## src/rtl/acc_bank.sv

```systemverilog
`timescale 1ns/1ps
// -----------------------------------------------------------------------------
// acc_bank
//
// Bank of NACC independent DB-bit two's-complement accumulators.
// Takes the place of the single accumulator register in the processor datapath.
//
// An operation (LOAD/ADD/SUB/CLR) is requested on one accumulator through a
// 4-phase Req/Ack handshake:
//   IDLE : Req=1 latches Op/Sel/Entrada into holding registers -> EXEC
//   EXEC : result computed from the latched values, acc[Sel] and flags
//          written at the end of the cycle -> DONE
//   DONE : Ack held high while Req stays high; Req=0 -> IDLE
// Ack rises two edges after the edge that sampled Req. A complete op takes at
// least 4 cycles once the Req release is included.
//
// Parameters
//   DB    data width (signed)
//   NACC  number of accumulators (>= 2)
//   SAT   0 = wrap-around on overflow, 1 = clamp to signed max/min
//   SW    select width, derived from NACC
//
// Ports
//   clk      clock, rising edge
//   Reset_n  synchronous active-low reset
//   Entrada  operand for LOAD/ADD/SUB
//   Op       00 LOAD, 01 ADD, 10 SUB, 11 CLR
//   Sel      target accumulator
//   Req      request level (4-phase)
//   Ack      operation complete (registered)
//   Busy     high while in EXEC or DONE (registered)
//   RdSel    read-port index
//   Salida   acc[RdSel], one cycle of latency; 0 for RdSel >= NACC
//   Zero     last written result == 0
//   Neg      last written result MSB
//   Ovf      last ADD/SUB overflowed (signed)
// -----------------------------------------------------------------------------
module acc_bank #(
  parameter int DB   = 16,
  parameter int NACC = 4,
  parameter int SAT  = 0,
  parameter int SW   = $clog2(NACC)
) (
  input  logic          clk,
  input  logic          Reset_n,
  input  logic [DB-1:0] Entrada,
  input  logic [1:0]    Op,
  input  logic [SW-1:0] Sel,
  input  logic          Req,
  output logic          Ack,
  output logic          Busy,
  input  logic [SW-1:0] RdSel,
  output logic [DB-1:0] Salida,
  output logic          Zero,
  output logic          Neg,
  output logic          Ovf
);

  // Number of codes the select fields can carry; entries beyond NACC are
  // holes that read as zero and never get written.
  localparam int NPAD = 1 << SW;

  typedef enum logic [1:0] {
    S_IDLE = 2'b00,
    S_EXEC = 2'b01,
    S_DONE = 2'b10
  } state_e;

  typedef enum logic [1:0] {
    OP_LOAD = 2'b00,
    OP_ADD  = 2'b01,
    OP_SUB  = 2'b10,
    OP_CLR  = 2'b11
  } op_e;

  // ---------------------------------------------------------------------------
  // State
  // ---------------------------------------------------------------------------
  state_e        state_q, state_d;
  op_e           op_q, op_d;
  logic [SW-1:0] sel_q, sel_d;
  logic [DB-1:0] opnd_q, opnd_d;
  logic [DB-1:0] acc_q [NACC];
  logic [DB-1:0] acc_d [NACC];
  logic [DB-1:0] salida_q, salida_d;
  logic          ack_q, ack_d;
  logic          busy_q, busy_d;
  logic          zero_q, zero_d;
  logic          neg_q, neg_d;
  logic          ovf_q, ovf_d;

  // ---------------------------------------------------------------------------
  // Padded view of the bank: power-of-two sized so that both select fields
  // can index it directly, with hole entries tied to zero.
  // ---------------------------------------------------------------------------
  logic [DB-1:0] acc_pad [NPAD];
  logic [NPAD-1:0] sel_ok;

  for (genvar gi = 0; gi < NPAD; gi++) begin : g_pad
    if (gi < NACC) begin : g_live
      assign acc_pad[gi] = acc_q[gi];
      assign sel_ok[gi]  = 1'b1;
    end else begin : g_hole
      assign acc_pad[gi] = '0;
      assign sel_ok[gi]  = 1'b0;
    end
  end

  logic          sel_valid;
  logic [DB-1:0] acc_cur;

  assign sel_valid = sel_ok[sel_q];
  assign acc_cur   = acc_pad[sel_q];

  // ---------------------------------------------------------------------------
  // Datapath: ADD/SUB done at DB+1 bits so the extra bit carries the true
  // sign. A disagreement between the top two bits of the wide result means
  // the DB-bit result overflowed; the top bit then tells which direction.
  // ---------------------------------------------------------------------------
  logic [DB:0]   a_ext, b_ext, sum_ext;
  logic          ovf_raw;
  logic [DB-1:0] result;

  always_comb begin
    a_ext   = {acc_cur[DB-1], acc_cur};
    b_ext   = {opnd_q[DB-1], opnd_q};
    sum_ext = '0;
    ovf_raw = 1'b0;
    result  = '0;
    case (op_q)
      OP_LOAD: result = opnd_q;
      OP_ADD: begin
        sum_ext = a_ext + b_ext;
        ovf_raw = sum_ext[DB] ^ sum_ext[DB-1];
        result  = sum_ext[DB-1:0];
      end
      OP_SUB: begin
        sum_ext = a_ext - b_ext;
        ovf_raw = sum_ext[DB] ^ sum_ext[DB-1];
        result  = sum_ext[DB-1:0];
      end
      default: result = '0;
    endcase
    // Clamp toward the sign of the true (wide) result.
    if ((SAT != 0) && ovf_raw) begin
      result = sum_ext[DB] ? {1'b1, {(DB-1){1'b0}}} : {1'b0, {(DB-1){1'b1}}};
    end
  end

  // ---------------------------------------------------------------------------
  // Handshake FSM, next-state and registered outputs
  // ---------------------------------------------------------------------------
  logic do_write;

  always_comb begin
    state_d  = state_q;
    op_d     = op_q;
    sel_d    = sel_q;
    opnd_d   = opnd_q;
    ack_d    = 1'b0;
    zero_d   = zero_q;
    neg_d    = neg_q;
    ovf_d    = ovf_q;
    do_write = 1'b0;
    case (state_q)
      S_IDLE: begin
        if (Req) begin
          op_d    = op_e'(Op);
          sel_d   = Sel;
          opnd_d  = Entrada;
          state_d = S_EXEC;
        end
      end
      S_EXEC: begin
        // Req is not looked at here; the op always runs to completion.
        state_d = S_DONE;
        // An out-of-range target leaves both the bank and the flags alone.
        if (sel_valid) begin
          do_write = 1'b1;
          zero_d   = (result == '0);
          neg_d    = result[DB-1];
          ovf_d    = ovf_raw;
        end
      end
      S_DONE: begin
        if (Req) begin
          ack_d = 1'b1;
        end else begin
          state_d = S_IDLE;
        end
      end
      default: state_d = S_IDLE;
    endcase
    // Busy mirrors the state the FSM is about to enter.
    busy_d = (state_d != S_IDLE);
  end

  always_comb begin
    for (int i = 0; i < NACC; i++) begin
      acc_d[i] = acc_q[i];
      if (do_write && (sel_q == SW'(i))) begin
        acc_d[i] = result;
      end
    end
  end

  // Read port samples the bank before this cycle's write lands, so a
  // same-index write shows up one cycle later.
  assign salida_d = acc_pad[RdSel];

  // ---------------------------------------------------------------------------
  // Registers
  // ---------------------------------------------------------------------------
  always_ff @(posedge clk) begin
    if (!Reset_n) begin
      state_q  <= S_IDLE;
      op_q     <= OP_LOAD;
      sel_q    <= '0;
      opnd_q   <= '0;
      for (int i = 0; i < NACC; i++) begin
        acc_q[i] <= '0;
      end
      salida_q <= '0;
      ack_q    <= 1'b0;
      busy_q   <= 1'b0;
      zero_q   <= 1'b0;
      neg_q    <= 1'b0;
      ovf_q    <= 1'b0;
    end else begin
      state_q  <= state_d;
      op_q     <= op_d;
      sel_q    <= sel_d;
      opnd_q   <= opnd_d;
      for (int i = 0; i < NACC; i++) begin
        acc_q[i] <= acc_d[i];
      end
      salida_q <= salida_d;
      ack_q    <= ack_d;
      busy_q   <= busy_d;
      zero_q   <= zero_d;
      neg_q    <= neg_d;
      ovf_q    <= ovf_d;
    end
  end

  assign Ack    = ack_q;
  assign Busy   = busy_q;
  assign Salida = salida_q;
  assign Zero   = zero_q;
  assign Neg    = neg_q;
  assign Ovf    = ovf_q;

endmodule

```

## config.mk

```make
export PLATFORM = ihp-sg13g2
export DESIGN_NAME = acc_bank
export DESIGN_NICKNAME = d
export VERILOG_FILES = /design/src/rtl/acc_bank.sv
export SDC_FILE = /design/constraint.sdc
export NUM_CORES = 1
export LEC_CHECK = 0
export BUFFER_PORTS_ARGS = -buffer_cell sg13g2_buf_1
export CAP_MARGIN = 20
export CORE_ASPECT_RATIO = 0.9
export CORE_MARGIN = 18
export CORE_UTILIZATION = 25
export DETAILED_ROUTE_END_ITERATION = 10
export GPL_TIMING_DRIVEN = 0
export PLACE_DENSITY = 0.42
export SETUP_SLACK_MARGIN = 0.1
export SLEW_MARGIN = 10
export SYNTH_ARGS = -nofsm -noshare
export SYNTH_HDL_FRONTEND = slang
export SYNTH_SLANG_ARGS = --single-unit
```

## constraint.sdc

```tcl
create_clock -name clk -period 4.6 [get_ports clk]
set_clock_uncertainty 0.15 [all_clocks]
set_input_delay 0.69 -clock clk [delete_from_list [all_inputs] [get_ports clk]]
set_output_delay 0.69 -clock clk [all_outputs]
set_load 0.02 [all_outputs]
```

==> results by group, run 1 <==
Status
  – Status: complete, but fails checks
  – Failing checks: fanout limit

Worst setup path
  – Crit-path leading delay family: buffers and inverters
  – Slowest cell delay on critical path: 290 ps
  – R2r startpoint: sel_q[1]
  – Critical Path AT: ~4100 ps
  – CP bufs+invs: 9
  – Worst Setup End Kind: flop
  – Reg2Reg Depth: 20
  – Worst-path fanout max: 8
  – Slowest stage cell, crit path: o21ai_1
  – R2r endpoint: Zero
  – Crit path cell chain: buf_16 > buf_8 > buf_1 > buf_8 > buf_2 > mux4_1 > buf_2 > buf_1 > a21oi_1 > nor4_1 > a221oi_1 > buf_2 > o21ai_1 > nand3_1 > o21ai_1 > a21o_1 > and4_1 > buf_1 > nand4_1 > o21ai_1
  – Setup CP Type: flop to flop
  – R2R setup slack: 570 ps
  – Setup crit start kind: flop
  – Required @ worst endpoint: approximately 4600 ps

Floorplan
  – TAP cells: 0
  – Rows: slightly below 60
  – Floorplan die height: 261 um
  – Core Footprint: around 0.056 mm2
  – Die Wd: approximately 290 um
  – Die area: approximately 0.074 mm2
  – Initial Util: between 20% and 30%
  – Boundary pin count: 46

GRT
  – GR Util Metal2: about 16%
  – Initial antenna violation count: 0
  – Global route hottest layer: Metal2
  – Vias in the first global route: 7471
  – Grt ovf: 0
  – Grt Metal3 use: 12.9%
  – Global-route wire length before repair: 59700 um
  – Total track usage: roughly 7.3%
  – Metal4 GRT Util: less than 1%
  – Largest net degree at the start of global routing: 17

STA
  – Worst Max-Slew Pin Slew: ~460 ps
  – Crit path time final: just over 4000 ps
  – Hold Slack: ~160 ps
  – Max-fanout violation count: 1
  – Max-slew violations: 0
  – Fmax: ~250 MHz
  – Final hold vios: 0
  – RSZ-0062 raised after global routing: no
  – Tcrit/Tclk final: between 80% and 90%
  – Slack of the critical path: roughly 570 ps
  – TNS Setup: 0 ps
  – Rel. slew slack: about 81%
  – Setup-failing EPs final: 0

Worst hold path
  – Cells on Worst Hold Path: 2
  – Worst Hold Class: flop to flop
  – Hold path endpoint: Zero
  – HP Start: Zero

Final layout
  – Share of cells above drive strength 1: 4.03%
  – Diodes inserted: 0
  – NumNets Final: roughly 1200
  – Core Util, Final: between 20% and 30%
  – Area Growth Syn to Fin: 16.1%

Synthesis
  – Dominant synthesized flop cell: dfrbpq_1
  – Yosys reg bits: around 110
  – Synthesized instance count: ~940
  – Synth area leaders: dfrbpq_1 (37%), mux4_1 (8.7%), and2_1 (7.7%), o21ai_1 (7.6%), nand2_1 (5.6%)
  – Syn. warnings: 1
  – Mapped Area: ~0.014 mm2
  – Commonest cells in the netlist: and2_1 (119), o21ai_1 (117), nand2_1 (109), dfrbpq_1 (107), buf_1 (74)
  – Post-synth cell types: 35
  – Most frequent cell after synthesis: and2_1
  – Area leader, netlist: dfrbpq_1
  – Register area share after synthesis: 37.4%
  – Post-synthesis average cell area: roughly 15 um2
  – Yosys top cell area share: around 37%

CTS
  – Clk buf depth: 2
  – CTS root buffer: buf_8
  – Max H-tree Level: 4
  – Clk sinks: between 100 and 150
  – Worst skew pair latency: around 310 ps
  – TritonCTS Buffers: 17
  – CTS tree: built
  – # hold bufs at CTS: 0
  – Postcts setup bufs: 0
  – Clock transition at path regs: roughly 30 ps

Drt
  – WL/cell: 35.0 um
  – Metal4 WL: roughly 1200 um
  – DRC errors left: 0
  – Antenna-violating nets left: 0
  – Aggregate routed wire length: roughly 40000 um
  – Wl on Metal2: approximately 20000 um
  – Via-to-Cell Ratio: between 6 and 7
  – TritonRoute pass-1 iters: 4
  – Iter 0 DRT Violations: roughly 350
  – Vias: between 7000 and 8000
  – Metal3 wire len: between 15000 and 20000 um

Power
  – Power Dens Cells: around 150 mW/mm2
  – Worst IR Drop VDD: just under 0.002 V
  – Leak pwr: between 2000 and 3000 nW

Placement
  – Port bufs: 42
  – Pre-CTS setup slack: 333 ps
  – Routability-driven placement congestion ratio: ~0.46
  – Post-DP HPWL: 32100 um

Run
  – # Max-Cap Violations: 0
timing repair:
action	4_1_cts	5_1_grt
hold endpoints to repair	0	0
resized for setup	0	1
setup endpoints to repair	0	1
placed cells by master (no fill, tap or decap), drive strengths merged, types with 34 or more instances in the layout:
cell type  instances
dfrbpq           107
and2             119
o21ai            117
inv               36
buf              211
a21oi             35
nand2            111
nand3             34
tiehi            107
nor2              43
sequential cells by signal, indices dropped and copies added, names as in the netlist:
signal	flops
acc_q	64
Salida	16
opnd_q	16
op_q	2
sel_q	2
state_q	2
Ack	1
Busy	1
Neg	1
Ovf	1
Zero	1
power by group:
group,switching [mW],internal [mW]
Combinational,0.226,0.149
Clock,0.310,0.525
Sequential,0.00872,1.29
worst min-delay path, cell delays in order (launching register included):
cell      delay, ps
dfrbpq_1        190
nand3_1          40
o21ai_1          50
worst max-delay path by stage:
stage               slack [ps]      from  depth (start not counted)  endpoint
detailed placement         330  sel_q[1]                         20      Zero
global placement          1150  sel_q[0]                         18      Zero
finish                     570  sel_q[1]                         20      Zero
floorplan                 1990  sel_q[1]                         19      Zero
global route               270  sel_q[1]                         20      Zero
CTS                        300  sel_q[1]                         20      Zero
metal layers:
| layer | share of wire [%] | vias up |
|---|---|---|
| Metal1 | - | 3721 |
| Metal2 | 48 | 3326 |
| Metal3 | 49 | 120 |
| Metal4 | 3.1 | 2 |
| Metal5 | 0.052 | - |
metrics by stage:
stage                     area, um2  power (mW)  cells
after floorplan               14800        1.56   1045
after CTS                     16300        2.53   1165
after global routing          16300        2.61   1165
final                         16300        2.51   1165
after detailed placement      15500        1.69   1143
after global placement        15100        1.67   1087
final cells by class:
class,count,area [um2]
flip-flops and latches,107,5240
multi-input cells,704,7770
tie cells,107,777
plain buffers,96,835
repair buffers,98,713
inverters,31,169
fillers,3840,39300
clock buffers,17,749
clock inverters,5,27.2
kinds of logic (layout without fill, tap and decap cells):
family,Yosys count,count (layout),synth area share (%)
AOI/OAI and AO/OA,202,202,14.4
xor gates and xnor gates,16,16,1.66
buffers and inverters,127,247,7.15
DFF,107,107,37.4
muxes,56,56,11.8
other,1,107,0.0517
and+or+nand+nor,430,430,27.6
Note: power is estimated with default switching activity, not from simulation.
==> run 2: changes to the inputs <==
ABC_CLOCK_PERIOD_IN_PS = 3550   (was not set)
PLACE_DENSITY = 0.44   (was 0.42)
clock period = 3.55 ns   (was 4.6 ns; I/O delays follow)
==> run 2 against run 1 <==
  * The run still ends with fanout limit unresolved
  * Power up 30%
  * Sequential power up 29%
  * Worst hold slack improved by 1.4 ps
  * Utilization is 0.37 points higher
  * First-iteration DRC count down 3.2%
  * Largest power group unchanged
==> results by group, run 2 (same netlist as run 1, synthesis figures left out) <==
Worst setup path
  – Critical Path AT: 3280 ps (was 4050 ps)
  – Worst Setup End Kind: flop (unchanged)
  – Reg2Reg Depth: 18 (was 20)
  – Required @ worst endpoint: 3570 ps (was 4620 ps)
  – Worst-path fanout max: 8 (unchanged)
  – Setup crit start kind: flop (unchanged)
  – Setup CP Type: flop to flop (unchanged)

Drt
  – Iter 0 DRT Violations: 338 (was 349)
  – Wl on Metal2: 19400 um (was 19700 um)
  – Via-to-Cell Ratio: 6.25 (was 6.15)
  – Metal3 wire len: 20100 um (was 19800 um)
  – DRC errors left: 0 (unchanged)
  – Top layer in use: Metal4 (was Metal5)
  – Aggregate routed wire length: 40700 um (about the same)
  – Antenna-violating nets left: 0 (unchanged)
  – Metal4 WL: 1260 um (was 1250 um)
  – TritonRoute pass-1 iters: 4 (unchanged)
  – WL/cell: 34.5 um (was 35.0 um)
  – Vias: 7381 (was 7169)

Power
  – Power Dens Cells: 198 mW/mm2 (was 154 mW/mm2)
  – Worst IR Drop VDD: 0.00245 V (was 0.00197 V)
  – Leak pwr: 2490 nW (was 2500 nW)
  – Total power: 3.27 mW (was 2.51 mW)

Final layout
  – Share of cells above drive strength 1: 5.42% (was 4.03%)
  – Commonest non-fill, non-tap cell in the layout: buf_1 (unchanged)
  – NumNets Final: 1203 (was 1187)
  – Area Growth Syn to Fin: 17.6% (was 16.1%)
  – Max FFs per register: 64 (unchanged)
  – Fill cells: 3816 (was 3840)
  – Largest Register: acc_q (unchanged)
  – Final std cells w/o fill: 1181 (was 1165)
  – Most frequent cells in the layout: buf_1 (176), and2_1 (119), o21ai_1 (117) (was buf_1 (171), and2_1 (119), o21ai_1 (117))
  – Diodes inserted: 0 (unchanged)
  – Core Util, Final: 29.7% (was 29.3%)

STA
  – TNS Setup: 0 ps (unchanged)
  – Setup-failing EPs final: 0 (unchanged)
  – Max-fanout violation count: 1 (unchanged)
  – Final hold vios: 0 (unchanged)
  – RSZ-0062 raised after global routing: no (unchanged)
  – Tcrit/Tclk final: 91.9% (was 87.6%)
  – Worst Max-Slew Pin Slew: 466 ps (was 464 ps)
  – Crit path time final: 3260 ps (was 4030 ps)
  – Max-slew violations: 0 (unchanged)
  – Fmax: 307 MHz (was 248 MHz)
  – Slack of the critical path: 288 ps (was 571 ps)
  – Rel. slew slack: 81.4% (was 81.5%)

Placement
  – Post-DP HPWL: 31800 um (was 32100 um)
  – Routability-driven placement congestion ratio: 0.454 (was 0.459)
  – Port bufs: 42 (unchanged)
  – Pre-CTS setup slack: -600 ps (was 333 ps)
  – Dpl cells: 1143 (unchanged)

GRT
  – Largest net degree at the start of global routing: 17 (unchanged)
  – Grt ovf: 0 (unchanged)
  – Initial antenna violation count: 0 (unchanged)
  – Total track usage: 7.25% (was 7.29%)
  – Global-route wire length before repair: 59200 um (was 59700 um)
  – Vias in the first global route: 7627 (was 7471)

CTS
  – Clk buf depth: 2 (unchanged)
  – Worst skew pair latency: 310 ps (about the same)
  – # hold bufs at CTS: 0 (unchanged)
  – CTS tree: built (unchanged)
  – Max H-tree Level: 4 (unchanged)
  – Clk sinks: 107 (unchanged)
  – TritonCTS Buffers: 17 (unchanged)
  – Clock transition at path regs: 30 ps (about the same)
  – CTS root buffer: buf_8 (unchanged)

Run
  – # Max-Cap Violations: 0 (unchanged)

Status
  – Failing checks: fanout limit (unchanged)
  – Status: complete, but fails checks (unchanged)

Floorplan
  – Die area: 0.0745 mm2 (unchanged)
  – Boundary pin count: 46 (unchanged)
  – Initial Util: 25.2% (unchanged)
  – Rows: 59 (unchanged)
  – Die Wd: 286 um (unchanged)
  – Floorplan die height: 261 um (unchanged)
  – Core Footprint: 0.0556 mm2 (unchanged)
  – TAP cells: 0 (unchanged)

Worst hold path
  – Cells on Worst Hold Path: 2 (unchanged)
  – Worst Hold Class: flop to flop (unchanged)
[run 2: final timing paths]
kind                              to  slack, ps      from
worst max-delay path            Zero        290  sel_q[0]
worst min-delay path            Zero        160      Zero
worst max register to register  Zero        290  sel_q[0]
worst min register to register  Zero        160      Zero
[run 2: layer usage]
layer	GRT usage [%]	vias to the layer above
Metal2	16.0	3474
Metal1	-	3748
Metal4	0.326	0
Metal3	12.9	159
Metal5	0	-
[run 2: what timing repair did]
| item | in CTS | in global routing |
|---|---|---|
| pin swaps | 6 | 12 |
| resized for setup | 13 | 7 |
| setup endpoints to repair | 31 | 10 |
| setup buffers | 7 | 9 |
| gates cloned | 0 | 0 |
[run 2: worst max-delay path, stage by stage (launching register included)]
cell	delay (ps)
dfrbpq_1	170
buf_4	130
buf_4	130
buf_2	160
mux4_1	260
inv_1	110
a21oi_1	80
a221oi_1	110
buf_4	160
a21oi_1	90
nor3_1	180
o21ai_1	180
mux2_1	170
and4_1	160
buf_2	140
nand4_1	250
nor4_2	180
nand4_1	190
o21ai_1	130
[run 2: cell type report]
| type | instances | area [um2] | area share, % |
|---|---|---|---|
| inverter | 31 | 171 | 1.03 |
| sequential | 107 | 5240 | 31.8 |
| tie | 107 | 777 | 4.71 |
| buffer | 96 | 844 | 5.12 |
| clock inverter | 5 | 27.2 | 0.165 |
| clock buffer | 17 | 749 | 4.54 |
| multi-input combinational | 704 | 7810 | 47.3 |
| timing repair buffer | 114 | 875 | 5.30 |
[run 2: power by group]
part / internal, mW / switching [mW] / total [mW]
clock: 0.680 / 0.397 / 1.08
sequential: 1.67 / 0.0113 / 1.68
combinational: 0.208 / 0.301 / 0.509
total: 2.56 / 0.709 / 3.27
[run 2: metrics by stage]
step	hold WS, ps	cell area, um2
CTS	167	16400
finish	161	16500
detailed placement	157	15500
global placement	155	15100
global route	178	16500
floorplan	137	14800
